`src/rtl/trap_controller_if.sv`:
```
// Core-side request bus and CSR-file port of the trap controller.
// slave = the controller; master = core pipeline plus CSR file.
interface trap_controller_if;
  logic        trap_request;
  logic [31:0] trap_cause;
  logic [31:0] trap_pc;
  logic        mret_request;
  logic        inst_csr_write_enable;
  logic [11:0] inst_csr_write_address;
  logic [31:0] inst_csr_write_data;
  logic [11:0] inst_csr_read_address;
  logic [31:0] csr_read_out;
  logic        csr_write_enable;
  logic [11:0] csr_write_address;
  logic [31:0] csr_write_data;
  logic [11:0] csr_read_address;
  logic        trapped;
  logic        pc_redirect_valid;
  logic [31:0] pc_redirect_target;
  logic        pipeline_stall;

  modport slave (
    input  trap_request, trap_cause, trap_pc, mret_request,
    input  inst_csr_write_enable, inst_csr_write_address, inst_csr_write_data,
    input  inst_csr_read_address, csr_read_out,
    output csr_write_enable, csr_write_address, csr_write_data, csr_read_address,
    output trapped, pc_redirect_valid, pc_redirect_target, pipeline_stall
  );

  modport master (
    output trap_request, trap_cause, trap_pc, mret_request,
    output inst_csr_write_enable, inst_csr_write_address, inst_csr_write_data,
    output inst_csr_read_address, csr_read_out,
    input  csr_write_enable, csr_write_address, csr_write_data, csr_read_address,
    input  trapped, pc_redirect_valid, pc_redirect_target, pipeline_stall
  );
endinterface

```
`src/rtl/trap_controller.sv`:
```
// Trap/MRET sequencer owning the M-mode CSR port: trap = 4 cycles to redirect, MRET = 2.
// Requests are not queued; pipeline_stall holds the requester until the sequence returns to IDLE.
module trap_controller #(
  parameter bit VECTORED_EN = 1'b1
) (
  input logic             clk,
  input logic             reset,
  trap_controller_if.slave bus
);

  localparam logic [2:0] S_IDLE      = 3'd0;
  localparam logic [2:0] S_WR_MEPC   = 3'd1;
  localparam logic [2:0] S_WR_MCAUSE = 3'd2;
  localparam logic [2:0] S_RD_MTVEC  = 3'd3;
  localparam logic [2:0] S_RD_MEPC   = 3'd4;
  localparam logic [2:0] S_REDIRECT  = 3'd5;

  localparam logic [11:0] CSR_MTVEC  = 12'h305;
  localparam logic [11:0] CSR_MEPC   = 12'h341;
  localparam logic [11:0] CSR_MCAUSE = 12'h342;

  logic [2:0]  state_q, state_d;
  logic [31:2] pc_q, pc_d;
  logic [31:0] cause_q, cause_d;
  logic [31:2] target_q, target_d;
  logic        trap_flag_q, trap_flag_d;

  logic [31:0] mtvec_base;
  logic        vec_hit;
  logic [31:0] trap_target;

  assign mtvec_base  = {bus.csr_read_out[31:2], 2'b00};
  assign vec_hit     = VECTORED_EN && (bus.csr_read_out[1:0] == 2'b01) && cause_q[31];
  // Vector offset is cause*4; bit 30 of the cause shifts out of the 32-bit sum.
  assign trap_target = vec_hit ? (mtvec_base + {cause_q[29:0], 2'b00}) : mtvec_base;

  always_comb begin
    state_d     = state_q;
    pc_d        = pc_q;
    cause_d     = cause_q;
    target_d    = target_q;
    trap_flag_d = trap_flag_q;
    case (state_q)
      S_IDLE: begin
        if (bus.trap_request) begin
          pc_d    = bus.trap_pc[31:2];
          cause_d = bus.trap_cause;
          state_d = S_WR_MEPC;
        end else if (bus.mret_request) begin
          state_d = S_RD_MEPC;
        end
      end
      S_WR_MEPC:   state_d = S_WR_MCAUSE;
      S_WR_MCAUSE: state_d = S_RD_MTVEC;
      S_RD_MTVEC: begin
        target_d    = trap_target[31:2];
        trap_flag_d = 1'b1;
        state_d     = S_REDIRECT;
      end
      S_RD_MEPC: begin
        target_d    = bus.csr_read_out[31:2];
        trap_flag_d = 1'b0;
        state_d     = S_REDIRECT;
      end
      default: state_d = S_IDLE;
    endcase
  end

  always_ff @(posedge clk) begin
    if (reset) begin
      state_q     <= S_IDLE;
      pc_q        <= '0;
      cause_q     <= '0;
      target_q    <= '0;
      trap_flag_q <= 1'b0;
    end else begin
      state_q     <= state_d;
      pc_q        <= pc_d;
      cause_q     <= cause_d;
      target_q    <= target_d;
      trap_flag_q <= trap_flag_d;
    end
  end

  always_comb begin
    bus.csr_write_enable   = 1'b0;
    bus.csr_write_address  = '0;
    bus.csr_write_data     = '0;
    bus.csr_read_address   = '0;
    bus.trapped            = 1'b0;
    bus.pc_redirect_valid  = 1'b0;
    bus.pc_redirect_target = '0;
    case (state_q)
      S_IDLE: begin
        // The trapping instruction's own CSR write must never commit.
        bus.csr_write_enable  = bus.inst_csr_write_enable & ~bus.trap_request;
        bus.csr_write_address = bus.inst_csr_write_address;
        bus.csr_write_data    = bus.inst_csr_write_data;
        bus.csr_read_address  = bus.inst_csr_read_address;
      end
      S_WR_MEPC: begin
        bus.csr_write_enable  = 1'b1;
        bus.csr_write_address = CSR_MEPC;
        bus.csr_write_data    = {pc_q, 2'b00};
      end
      S_WR_MCAUSE: begin
        bus.csr_write_enable  = 1'b1;
        bus.csr_write_address = CSR_MCAUSE;
        bus.csr_write_data    = cause_q;
      end
      S_RD_MTVEC: bus.csr_read_address = CSR_MTVEC;
      S_RD_MEPC:  bus.csr_read_address = CSR_MEPC;
      S_REDIRECT: begin
        bus.pc_redirect_valid  = 1'b1;
        bus.pc_redirect_target = {target_q, 2'b00};
        bus.trapped            = trap_flag_q;
      end
      default: ;
    endcase
    if (reset) begin
      bus.csr_write_enable   = 1'b0;
      bus.pc_redirect_valid  = 1'b0;
      bus.pc_redirect_target = '0;
      bus.trapped            = 1'b0;
    end
  end

  assign bus.pipeline_stall = ((state_q != S_IDLE) & ~reset) | bus.trap_request | bus.mret_request;

endmodule

```
`src/flat_wrapper.sv`:
```
// flat-port wrapper written by rule: the top's interface ports become plain ports
module trap_controller_flat 
#(
  parameter bit VECTORED_EN = 1'b1
)
  (clk, reset, bus_trap_request, bus_trap_cause, bus_trap_pc, bus_mret_request, bus_inst_csr_write_enable, bus_inst_csr_write_address, bus_inst_csr_write_data, bus_inst_csr_read_address, bus_csr_read_out, bus_csr_write_enable, bus_csr_write_address, bus_csr_write_data, bus_csr_read_address, bus_trapped, bus_pc_redirect_valid, bus_pc_redirect_target, bus_pipeline_stall);
  trap_controller_if bus_i ();
  input logic clk;
  input logic reset;
  input wire logic [$bits(bus_i.trap_request)-1:0] bus_trap_request;
  input wire logic [$bits(bus_i.trap_cause)-1:0] bus_trap_cause;
  input wire logic [$bits(bus_i.trap_pc)-1:0] bus_trap_pc;
  input wire logic [$bits(bus_i.mret_request)-1:0] bus_mret_request;
  input wire logic [$bits(bus_i.inst_csr_write_enable)-1:0] bus_inst_csr_write_enable;
  input wire logic [$bits(bus_i.inst_csr_write_address)-1:0] bus_inst_csr_write_address;
  input wire logic [$bits(bus_i.inst_csr_write_data)-1:0] bus_inst_csr_write_data;
  input wire logic [$bits(bus_i.inst_csr_read_address)-1:0] bus_inst_csr_read_address;
  input wire logic [$bits(bus_i.csr_read_out)-1:0] bus_csr_read_out;
  output wire logic [$bits(bus_i.csr_write_enable)-1:0] bus_csr_write_enable;
  output wire logic [$bits(bus_i.csr_write_address)-1:0] bus_csr_write_address;
  output wire logic [$bits(bus_i.csr_write_data)-1:0] bus_csr_write_data;
  output wire logic [$bits(bus_i.csr_read_address)-1:0] bus_csr_read_address;
  output wire logic [$bits(bus_i.trapped)-1:0] bus_trapped;
  output wire logic [$bits(bus_i.pc_redirect_valid)-1:0] bus_pc_redirect_valid;
  output wire logic [$bits(bus_i.pc_redirect_target)-1:0] bus_pc_redirect_target;
  output wire logic [$bits(bus_i.pipeline_stall)-1:0] bus_pipeline_stall;
  assign bus_i.trap_request = bus_trap_request;
  assign bus_i.trap_cause = bus_trap_cause;
  assign bus_i.trap_pc = bus_trap_pc;
  assign bus_i.mret_request = bus_mret_request;
  assign bus_i.inst_csr_write_enable = bus_inst_csr_write_enable;
  assign bus_i.inst_csr_write_address = bus_inst_csr_write_address;
  assign bus_i.inst_csr_write_data = bus_inst_csr_write_data;
  assign bus_i.inst_csr_read_address = bus_inst_csr_read_address;
  assign bus_i.csr_read_out = bus_csr_read_out;
  assign bus_csr_write_enable = bus_i.csr_write_enable;
  assign bus_csr_write_address = bus_i.csr_write_address;
  assign bus_csr_write_data = bus_i.csr_write_data;
  assign bus_csr_read_address = bus_i.csr_read_address;
  assign bus_trapped = bus_i.trapped;
  assign bus_pc_redirect_valid = bus_i.pc_redirect_valid;
  assign bus_pc_redirect_target = bus_i.pc_redirect_target;
  assign bus_pipeline_stall = bus_i.pipeline_stall;
  trap_controller #(.VECTORED_EN(VECTORED_EN)) u_core (.clk(clk), .reset(reset), .bus(bus_i));
endmodule
```
`config.mk`:
```
export PLATFORM = asap7
export DESIGN_NAME = trap_controller_flat
export DESIGN_NICKNAME = d
export VERILOG_FILES = /design/src/rtl/trap_controller_if.sv /design/src/rtl/trap_controller.sv /design/src/flat_wrapper.sv
export SDC_FILE = /design/constraint.sdc
export NUM_CORES = 1
export LEC_CHECK = 0
export BUFFER_PORTS_ARGS = -buffer_cell BUFx3_ASAP7_75t_R
export CORE_ASPECT_RATIO = 1.75
export CORE_MARGIN = 3
export CORE_UTILIZATION = 45
export CORNER = TC
export DETAILED_ROUTE_END_ITERATION = 7
export PLACE_DENSITY_LB_ADDON = 0.25
export SYNTH_ARGS = -nofsm -noshare
export SYNTH_HDL_FRONTEND = slang
export SYNTH_SLANG_ARGS = --single-unit
```
`constraint.sdc`:
```
# times in ps, capacitances in fF
create_clock -name clk -period 770 [get_ports clk]
set_input_delay 38.5 -clock clk [delete_from_list [all_inputs] [get_ports clk]]
set_output_delay 38.5 -clock clk [all_outputs]
set_load 2 [all_outputs]
```
## Word level (Yosys, flattened, before mapping)

Cells that the tools add are included.

- Add/subtract/negate cells: 1
- Eq/ne operators: 7
- Muxes and demuxes: 17
- Bitwise gates (word level): 6
- Reductions and logical operators: 7

Operators with widths:

| cell | count |
|---|---|
| $mux W32 | 3 |
| $pmux W32 S3 | 1 |
| $pmux W12 S3 | 2 |
| $pmux W30 S2 | 1 |
| $add A32 B32 Y32 | 1 |
| $pmux W3 S4 | 1 |
| $eq A3 B2 Y1 const B | 2 |
| $eq A3 B3 Y1 const B | 2 |
| $mux W3 | 2 |
| $mux W1 | 5 |
| $pmux W1 S2 | 2 |
| $reduce_or A2 Y1 | 2 |
| $eq A3 B1 Y1 const B | 1 |
| $logic_not A3 Y1 | 1 |
| $ne A3 B3 Y1 const B | 1 |
| $reduce_bool A3 Y1 | 1 |
| $and A1 B1 Y1 | 2 |
| $eq A2 B1 Y1 const B | 1 |
| $not A1 Y1 | 2 |
| $or A1 B1 Y1 | 2 |
| $reduce_and A2 Y1 | 1 |
| $reduce_bool A2 Y1 | 1 |
| $logic_and A1 B1 Y1 | 1 |

- Register bits after elaboration: 96
- Bits of input ports: 157
- Word-level logic and storage cells: 43

## Longest topological paths before layout

Gate-level depths: netlist (run 1).

- Depth in word-level cells: 4
- Depth in mapped cells: 12
- Mapped depth without buffers: 12

## Worst setup path after synthesis (run 1)

OpenSTA, ideal clock, no wires.

- Kind: register to register
- Start point: reg u_core.cause_q[0]
- End point: reg u_core.target_q[22] in the netlist's numbering
- Setup time: 20.5 ps
- Data arrival time: 381.5 ps
- Slack: 368.0 ps
- Cell stages (with the launch flop): 13
- Path buffers: 0
- Cell sequence: DFFHQNx1 INVx1 AND2x2 FAx1 INVx1 MAJx2 AO221x1 AND2x2 AO221x2 AO21x2 XNOR2x2 OR3x1 AND5x2

- Cells in the longest elaborated chain, start to end: 3

RTL lines:

| what | line | text |
|---|---|---|
| from (decl) | trap_controller.sv:24 | `logic [31:0] cause_q, cause_d;` |
| from (signal assigned) | trap_controller.sv:79 | `cause_q <= cause_d;` |
| $add A32 B32 Y32 | trap_controller.sv:35 | `assign trap_target = vec_hit ? (mtvec_base + {cause_q[29:0], 2'b00}) : mtvec_base;` |
| $mux W32 | trap_controller.sv:35 |  |
| $pmux W30 S2 | trap_controller.sv:43 | `case (state_q)` |
| to (signal assigned) | trap_controller.sv:80 | `target_q <= target_d;` |
| to (decl) | trap_controller.sv:25 | `logic [31:2] target_q, target_d;` |

Every way passes these cells.
A chain may end at the register's enable or synchronous reset.

## Final worst setup path (run 1)

- Start point: reg u_core.state_q[0]
- End point: out bus_csr_read_address[9]

- Cells in the longest elaborated chain, start to end: 2

RTL lines:

| what | line | text |
|---|---|---|
| from (decl) | trap_controller.sv:22 | `logic [2:0] state_q, state_d;` |
| from (signal assigned) | trap_controller.sv:77 | `state_q <= state_d;` |
| $eq A3 B3 Y1, or another cell as far along | trap_controller.sv:93 | `case (state_q)` |
| $pmux W12 S3 * | trap_controller.sv:93 |  |
| to (decl) | flat_wrapper.sv:22 | `output wire logic [$bits(bus_i.csr_read_address)-1:0] bus_csr_read_address;` |

Every way passes the cells marked *; elsewhere a longest branch is shown, timed or not.

==> results_dict.tcl, run 1 <==
set metrics [dict create \
    synth.largest_area_cell "DFFHQNx1" \
    area_delta_synth_final_pct 23.5 \
    final_nets 1444 \
    power_uw 629 \
    cts-hold-fix-buffers 72 \
    n_antenna_cell 0 \
    clk-insertion-delay-late_ps 70 \
    required_ps 732 \
    grt_max_degree 84 \
    drt_pass1_iterations 4 \
    startpoint_type "flip-flop" \
    arrival_ps 452 \
    period_share_pct 63.7 \
    post_cts_resized 0 \
    rsz0062_at_grt "false" \
    rows 78 \
    io_buffers 244 \
    fmax_mhz 2040 \
    relSlewSlack_pct 23.5 \
    cts_setup_buffers 0 \
    tns_ps 0 \
    synth.ff_latch_count 96 \
    power.density_nw_per_um2 4270 \
    async_reset_ff_share_pct 0 \
    grt_util_all_layers_pct 8.76 \
    min_path_type "in2reg" \
    yosysSeqAreaShare_pct 23.5 \
    clk_pin_slew_ps 29 \
    synthTopCellsByArea "DFFHQNx1 23%, AO21x1 10%, AND2x2 10%, OA211x2 9.1%, XNOR2x2 6.3%" \
    yosysWarnings 1 \
    post_drt_wl_per_cell_um 2.60 \
    synthFlopType "DFFHQNx1" \
    outcome "finished clean" \
    die_width_um 18.3 \
    period_minus_slack_ps 491 \
    final_hold_viol_count 0 \
    clockBufferDepth 2 \
    max_cap_violations 0 \
    drt-total-wl_um 3770 \
    yosys.cell_types.count 42 \
    yosys-top-cells-count "143 x AO21x1, 138 x AND2x2, 96 x DFFHQNx1" \
    crit_path_max_fanout 26 \
    start_util_pct 46.2 \
    htree_levels 3 \
    p_leak_nw 131 \
    grt_pass1_vias 9664 \
    grt_pass1_wl_um 5550 \
    gp_congestion 0.569 \
    drive_gt1_share_pct 52.7 \
    fin_util_pct 57.0 \
    core_area_um2 258 \
    die_area_um2 504 \
    overflow 0 \
    drv_slew 0 \
    cp-end-kind "output port" \
    synth.avg_cell_area_um2 0.116 \
    finalSetupViolations 0 \
    clock_skew_ps 4.75 \
    cts_buffers 9 \
    die_h_um 27.5 \
    ant_nets 0 \
    synthesis.area_um2 119 \
    criticalPathCategory "reg2out" \
    post-route-drc-count 0 \
    num_io_pins 249 \
    num_vias 10469 \
    synthMostInstantiatedCell "AO21x1" \
    dp_hpwl_um 2990 \
    via_per_inst 7.24 \
    root_buffer "BUFx4" \
    fillers 1449 \
    cts_tree "built" \
    vdd_drop_max_v 0.00147 \
    clock_sinks 96 \
    drtIter0Drc 268 \
    synth.top_cell.area_share_pct 23.5 \
    worst_pin_slew_ps 245 \
    hold_ws_ps 10.4 \
    synth_cells 1025 \
]
kinds of logic after synthesis:
group	synth area share [%]
AOI/OAI and AO/OA	32.8
DFF	23.5
adders and majority gates	2.04
and+or+nand+nor	27.1
xor gates and xnor gates	6.46
buffers and inverters	8.14
other	0.0367
critical path, stage by stage (launching register included):
cell and delay [ps]:
DFFHQNx1 99, BUFx3 56, AND3x1 50, AO21x1 68, BUFx3 54, AO21x1 25, BUFx3 21
path summary, 6_finish.rpt:
| path | startpoint | end | slack (ps) | depth (start not counted) |
|---|---|---|---|---|
| min | bus_mret_request | u_core.state_q[2] | 10 | 3 |
| max | u_core.state_q[0] | bus_csr_read_address[9] | 279 | 6 |
| max reg2reg | u_core.state_q[0] | u_core.target_q[26] | 309 | 9 |
| min reg2reg | u_core.target_q[7] | u_core.target_q[7] | 68 | 2 |
cell type report:
cell class / count / area (um2) / share of cell area, %
tap: 156 / 4.55 / 3.09
clock inverter: 2 / 0.146 / 0.0991
clock buffer: 13 / 1.43 / 0.971
multi-input combinational: 761 / 81.4 / 55.3
tie: 2 / 0.0875 / 0.0594
timing repair buffer: 327 / 27.6 / 18.7
sequential: 96 / 28.0 / 19.0
inverter: 89 / 3.98 / 2.70
registers in the layout (all words and copies together), names as in the netlist:
register	flops
u_core.cause_q	32
u_core.pc_q	30
u_core.target_q	30
u_core.state_q	3
u_core.trap_flag_q	1
where the power goes:
part           leakage, nW  switching [mW]  internal [mW]  total (mW)
combinational          108           0.158          0.179       0.338
clock                 1.88          0.0512         0.0336      0.0848
sequential            21.6          0.0211          0.185       0.206
cells in the final DEF (no fill, tap or decap), drive strengths merged:
cell    count
OA211      93
INV        91
AOI21       9
OA21       15
TIELO       2
NAND3       7
BUF       340
AO32        3
FA          1
NAND2      38
AND2      138
MAJ        17
OR5         2
AOI22       1
AO22       35
OR3        31
AO31        1
XNOR2      47
AND3       32
NOR3        9
DFFHQN     96
NOR2       42
AND5        4
AO21      145
AOI211      8
OR2        13
OAI21       7
AOI221      8
OR4        10
OAI22       1
OA31        2
AND4       20
AO211       1
XOR2        1
AO221      20
stage by stage:
step / area, um2 / instances / setup slack [ps]
2_1_floorplan: 119 / 1026 / 368
3_3_place_gp: 140 / 1359 / 321
3_5_place_dp: 140 / 1359 / 321
4_1_cts: 147 / 1446 / 273
5_1_grt: 147 / 1446 / 258
6_report: 147 / 1446 / 279
layer usage:
| layer | routed length (um) | part of all wire [%] | GRT usage [%] |
|---|---|---|---|
| M5 | 231 | 6.1 | 4.00 |
| M6 | 0 | 0 | 0 |
| M3 | 1620 | 43 | 15.9 |
| M7 | 0 | 0 | 0 |
| M4 | 654 | 17 | 6.95 |
| M2 | 1260 | 33 | 16.5 |
Power figures use the tool's default switching activity.
==> inputs of run 2 (changes only) <==
==> constraint.sdc (replaced) <==
# times in ps, capacitances in fF
create_clock -name clk -period 500 [get_ports clk]
set_input_delay 25 -clock clk [delete_from_list [all_inputs] [get_ports clk]]
set_output_delay 25 -clock clk [all_outputs]
set_load 2 [all_outputs]
==> run 2 against run 1 <==
  * Global-route usage up 0.28 points
  * Final cell count up 5.9%
  * Power grew 58%
  * Sequential share of layout area down 0.79 points
  * Hold slack lost 4.6 ps
  * Sequential power increased by 53%
  * Non-clock buffer count grew 84
  * Combinational power is 59% higher
  * Critical path depth is the same
  * Largest cell class unchanged
==> results_dict.tcl, run 2 (synthesis results as in run 1) <==
set metrics [dict create \
    mostFrequentLayoutCells "259 x BUFx3, 154 x BUFx2, 143 x AO21x1" \
    path_buf_inv 3 \
    reg2reg_from "u_core.cause_q[0]" \
    io_buffers 244 \
    power.density_nw_per_um2 6480 \
    max_cap_violations 0 \
    clock_sinks 96 \
    reg_top3 "u_core.cause_q x32, u_core.pc_q x30, u_core.target_q x30" \
    n_antenna_cell 0 \
    fmax_mhz 2170 \
    rsz0062_at_grt "false" \
    vdd_drop_max_v 0.00250 \
    cts_setup_buffers 0 \
    m3_usage_pct 16.7 \
    dpl_cell_area_um2 141 \
    finalSetupViolations 0 \
    cts_buffers 9 \
    busiest_layer "M2" \
    core_area_um2 258 \
    relSlewSlack_pct 34.6 \
    cp-end-kind "output port" \
    criticalPathCategory "reg2out" \
    regMostFlops "u_core.cause_q" \
    grt_max_degree 84 \
    dp_slack_ps 76.3 \
    cpMaxStageDelayCell "BUFx3" \
    p_leak_nw 138 \
    post-route-drc-count 0 \
    die_h_um 27.5 \
    critPathMaxStageDelay_ps 94 \
    grt_pass1_wl_um 5750 \
    power_uw 995 \
    hold_ws_ps 5.84 \
    overflow 0 \
    htree_levels 3 \
    worst_pin_slew_ps 209 \
    cts_tree "built" \
    via_per_inst 7.13 \
    outcome "finished clean" \
    r2r_end "u_core.target_q[26]" \
    drv_slew 0 \
    drive_gt1_share_pct 55.6 \
    drt-total-wl_um 3900 \
    required_ps 475 \
    worst_slack_ps 39.1 \
    largest_reg_flops 32 \
    design_area_um2 154 \
    clock_skew_ps 4.78 \
    rows 78 \
    timing.critical_path.mode_cell "BUFx3" \
    post_drt_wl_per_cell_um 2.54 \
    period_minus_slack_ps 461 \
    reg2reg_depth 12 \
    worstPathCellList "BUFx3 > AND3x1 > BUFx3 > NOR2x1 > OR3x1 > BUFx3" \
    tns_ps 0 \
    die_area_um2 504 \
    startpoint_type "flip-flop" \
    min_path_type "in2reg" \
    root_buffer "BUFx4" \
    drtIter0Drc 226 \
    clk-insertion-delay-late_ps 72 \
    num_vias 10922 \
    clockBufferDepth 2 \
    ant_nets 0 \
    start_util_pct 46.2 \
    crit_path_max_fanout 83 \
    gp_congestion 0.573 \
    final_nets 1528 \
    critPathTopFamily "buffers and inverters" \
    min_to "u_core.target_q[30]" \
    grt_pass1_vias 10100 \
    grt_use_m4_pct 6.60 \
    clk_pin_slew_ps 29 \
    drt_pass1_iterations 4 \
    die_width_um 18.3 \
    reg2reg_slack_ps 72 \
    grtUsagem2_pct 17.3 \
    area_delta_synth_final_pct 28.9 \
    num_io_pins 249 \
    arrival_ps 436 \
    hold_path_depth 3 \
    hp-start "bus_csr_read_out[30]" \
    grt_util_all_layers_pct 9.04 \
    dp_hpwl_um 3070 \
    final_hold_viol_count 0 \
    period_share_pct 92.2 \
    final_common_cell "BUFx3" \
    fillers 1443 \
    post_cts_resized 0 \
]
[run 2: changes by cell type in the layout (fill, tap and decap cells not counted)]
cell | before | now
BUFx3 | 255 | 259
INVx3 | 3 | 2
BUFx10 | 1 | 2
BUFx2 | 73 | 154
[run 2: worst register-to-register path: stages, from the launching register on]
cell	delay [ps]
DFFHQNx1	59
INVx1	19
AND2x2	28
FAx1	31
INVx1	16
MAJx2	32
AO221x1	34
AND2x2	24
AO221x2	42
AO21x2	35
AND3x2	23
OR5x1	44
OA211x2	39
[run 2: final cells by class]
type | count | area [um2] | share of cell area [%]
Multi-Input combinational cell | 761 | 81.4 | 53.0
Timing Repair Buffer | 411 | 33.7 | 22.0
Sequential cell | 96 | 28.0 | 18.2
Tap cell | 156 | 4.55 | 2.96
Inverter | 89 | 3.98 | 2.59
Clock buffer | 15 | 1.71 | 1.11
Tie cell | 2 | 0.0875 | 0.0570
Clock inverter | 1 | 0.0729 | 0.0475
[run 2: routing by layer]
| metal | wire length, um | part of all wire (%) |
|---|---|---|
| M4 | 657 | 17 |
| M7 | 0 | 0 |
| M2 | 1300 | 33 |
| M3 | 1690 | 43 |
| M5 | 245 | 6.3 |
| M6 | 0 | 0 |
[run 2: through the flow]
stage               cells  util [%]
floorplan            1026         -
global route         1531      59.5
detailed placement   1363      54.5
CTS                  1531      59.5
global placement     1363      54.5
finish               1531      59.5
[run 2: report_power, final]
part	internal, mW	total, mW	switching [mW]
Sequential	0.285	0.316	0.0311
Combinational	0.285	0.536	0.250
Clock	0.0612	0.143	0.0821
Total	0.631	0.995	0.364
[run 2: how the worst max path moves through the flow]
stage / start / end / slack, ps / cells after the start
floorplan: u_core.cause_q[0] / u_core.target_q[22] / 98 / 12
global placement: u_core.cause_q[0] / u_core.target_q[22] / 79 / 12
detailed placement: u_core.cause_q[0] / u_core.target_q[22] / 76 / 12
CTS: u_core.state_q[1] / bus_pipeline_stall / 40 / 6
global route: u_core.state_q[1] / bus_pipeline_stall / 19 / 6
finish: u_core.state_q[1] / bus_pipeline_stall / 39 / 6
[run 2: what timing repair did]
item                                    in CTS  in global routing
hold buffers                               152                  0
endpoints found under the hold margin       80                  0
endpoints found under the setup margin       0                  0
==> inputs of run 3 (changes only) <==
--- a/config.mk
+++ b/config.mk
@@ -11,6 +11,7 @@
 export CORE_UTILIZATION = 45
 export CORNER = TC
 export DETAILED_ROUTE_END_ITERATION = 7
+export GPL_TIMING_DRIVEN = 0
 export PLACE_DENSITY_LB_ADDON = 0.25
 export SYNTH_ARGS = -nofsm -noshare
 export SYNTH_HDL_FRONTEND = slang
==> run 3 against run 2 <==
  * Setup slack better by 26 ps
  * Sequential power hardly changed
  * Maximum frequency is 6.1% higher
  * First-iteration DRC count is 7.5% lower
  * Power increased by 0.71%
  * Core utilization up 1.3 points
  * Via count is 1.1% higher
  * Global-route usage grew 0.51 points
  * Critical path depth up 6
  * Clock skew down 0.12 ps
  * Clock power down 9%
  * Critical endpoint is now u_core.target_q[26]
==> results_dict.tcl, run 3 (synthesis results as in run 1) <==
set metrics [dict create \
    start_util_pct 46.2 \
    p_leak_nw 142 \
    fmax_mhz 2300 \
    clock_sinks 96 \
    drt-total-wl_um 4120 \
    num_vias 11046 \
    drtIter0Drc 209 \
    die_width_um 18.3 \
    clk_pin_slew_ps 28 \
    critPathTopFamily "compound AO/OA/AOI/OAI gates" \
    fillers 1443 \
    hold_ws_ps 4.17 \
    p_switching_uw 369 \
    power_mw 1.00 \
    grt_pass1_vias 10553 \
    drt_pass1_iterations 5 \
    period_minus_slack_ps 435 \
    rsz0062_at_grt "false" \
    outcome "finished clean" \
    cp-end-kind "flip-flop" \
    dr_wl_m4_um 678 \
    reg2reg_from "u_core.cause_q[0]" \
    root_buffer "BUFx4" \
    num_io_pins 249 \
    arrival_ps 500 \
    via_per_inst 6.98 \
    min_path_type "in2reg" \
    reg_top3 "u_core.cause_q x32, u_core.pc_q x30, u_core.target_q x30" \
    dp_slack_ps 73.1 \
    clock_skew_ps 4.66 \
    post-route-drc-count 0 \
    tns_ps 0 \
    r2r_end "u_core.target_q[26]" \
    post_drt_wl_per_cell_um 2.61 \
    fin_cells 1582 \
    die_area_um2 504 \
    multiInputGateArea_um2 81.4 \
    cts_buffers 9 \
    core_area_um2 258 \
    grt_pass1_wl_um 6020 \
    mostFrequentLayoutCells "242 x BUFx3, 223 x BUFx2, 143 x AO21x1" \
    gp_congestion 0.594 \
    reg2reg_depth 12 \
    rows 78 \
    critPathMaxStageDelay_ps 58 \
    routed-wl-m3_um 1930 \
    crit_start "u_core.cause_q[0]" \
    dp_hpwl_um 3490 \
    largest_reg_flops 32 \
    worst_pin_slew_ps 90.9 \
    dpl_cell_area_um2 145 \
    startpoint_type "flip-flop" \
    swShare_pct 36.8 \
    period_share_pct 86.9 \
    criticalPathCategory "reg2reg" \
    cts_setup_buffers 0 \
    path_buf_inv 2 \
    design_area_um2 157 \
    post-place-cells 1421 \
    worstPathCellList "INVx1 > AND2x2 > FAx1 > INVx1 > MAJx2 > AO221x1 > AND2x2 > AO221x2 > AO21x2 > AND3x2 > OR5x1 > OA211x2" \
    die_h_um 27.5 \
    endpoint "u_core.target_q[26]" \
    regArea_um2 28.0 \
    cp_num_cells 12 \
    clockBufferDepth 2 \
    grt_util_all_layers_pct 9.55 \
    n_antenna_cell 0 \
    final_nets 1579 \
    m2_length_um 1270 \
    overflow 0 \
    area_delta_synth_final_pct 31.6 \
    drive_gt1_share_pct 57.2 \
    drv_slew 0 \
    fin_util_pct 60.8 \
    power.density_nw_per_um2 6390 \
    finalSetupViolations 0 \
    ant_nets 0 \
    reg2reg_slack_ps 65 \
    regMostFlops "u_core.cause_q" \
    clk-insertion-delay-late_ps 70 \
    io_buffers 239 \
    vdd_drop_max_v 0.00172 \
    max_cap_violations 0 \
    required_ps 565 \
    internal-power_uw 633 \
    p_clk_share_pct 13.0 \
    relSlewSlack_pct 71.6 \
    grt_max_degree 15 \
    seqPwrFrac_pct 31.3 \
    final_common_cell "BUFx3" \
    combPwrFrac_pct 55.7 \
    worst_slack_ps 65.5 \
    final_hold_viol_count 0 \
    htree_levels 3 \
    cpMaxStageDelayCell "DFFHQNx1" \
    crit_path_max_fanout 4 \
    cts_tree "built" \
]
run 3: final cells by class:
cell class                 count  share of cell area, %
multi-input combinational    761                   51.9
timing repair buffer         384                   20.1
sequential                    96                   17.8
buffer                        78                   3.65
tap                          156                   2.90
inverter                      89                   2.53
clock buffer                  14                  0.930
clock inverter                 2                 0.0930
tie                            2                 0.0558
run 3: worst min-delay path by stage:
stage,cells after the start,slack [ps],startpoint,end
2_1_floorplan,2,35,bus_csr_read_out[11],u_core.target_q[11]
3_3_place_gp,3,58,bus_csr_read_out[11],u_core.target_q[11]
3_5_place_dp,3,58,bus_csr_read_out[11],u_core.target_q[11]
4_1_cts,4,0.7,bus_csr_read_out[27],u_core.target_q[27]
5_1_grt,4,0.6,bus_csr_read_out[27],u_core.target_q[27]
6_report,4,4,bus_csr_read_out[19],u_core.target_q[19]
run 3: tightest hold or removal path: cells and delay by family:
kind,cells,cell delay (ps)
buffers and inverters,2,34
and+or+nand+nor,2,31
run 3: routing by layer:
layer	track usage, %	part of all wire (%)	up-vias
M4	6.91	16	135
M7	0	0	-
M2	16.5	31	5791
M6	0	0	0
M5	4.03	5.9	0
M1	-	-	4425
M3	19.4	47	695
run 3: power groups by stage:
| stage | Clock [mW] | Combinational, mW | Sequential [mW] |
|---|---|---|---|
| floorplan | 0 | 0.401 | 0.319 |
| global placement | 0 | 0.534 | 0.323 |
| CTS | 0.131 | 0.558 | 0.313 |
| global route | 0.138 | 0.583 | 0.315 |
| detailed placement | 0 | 0.536 | 0.323 |
| finish | 0.130 | 0.559 | 0.313 |
run 3: what timing repair did:
| item | 4_1_cts | 5_1_grt |
|---|---|---|
| endpoints found under the setup margin | 0 | 0 |
| resized for setup | 0 | 0 |
| hold buffers | 145 | 0 |
| endpoints found under the hold margin | 78 | 0 |
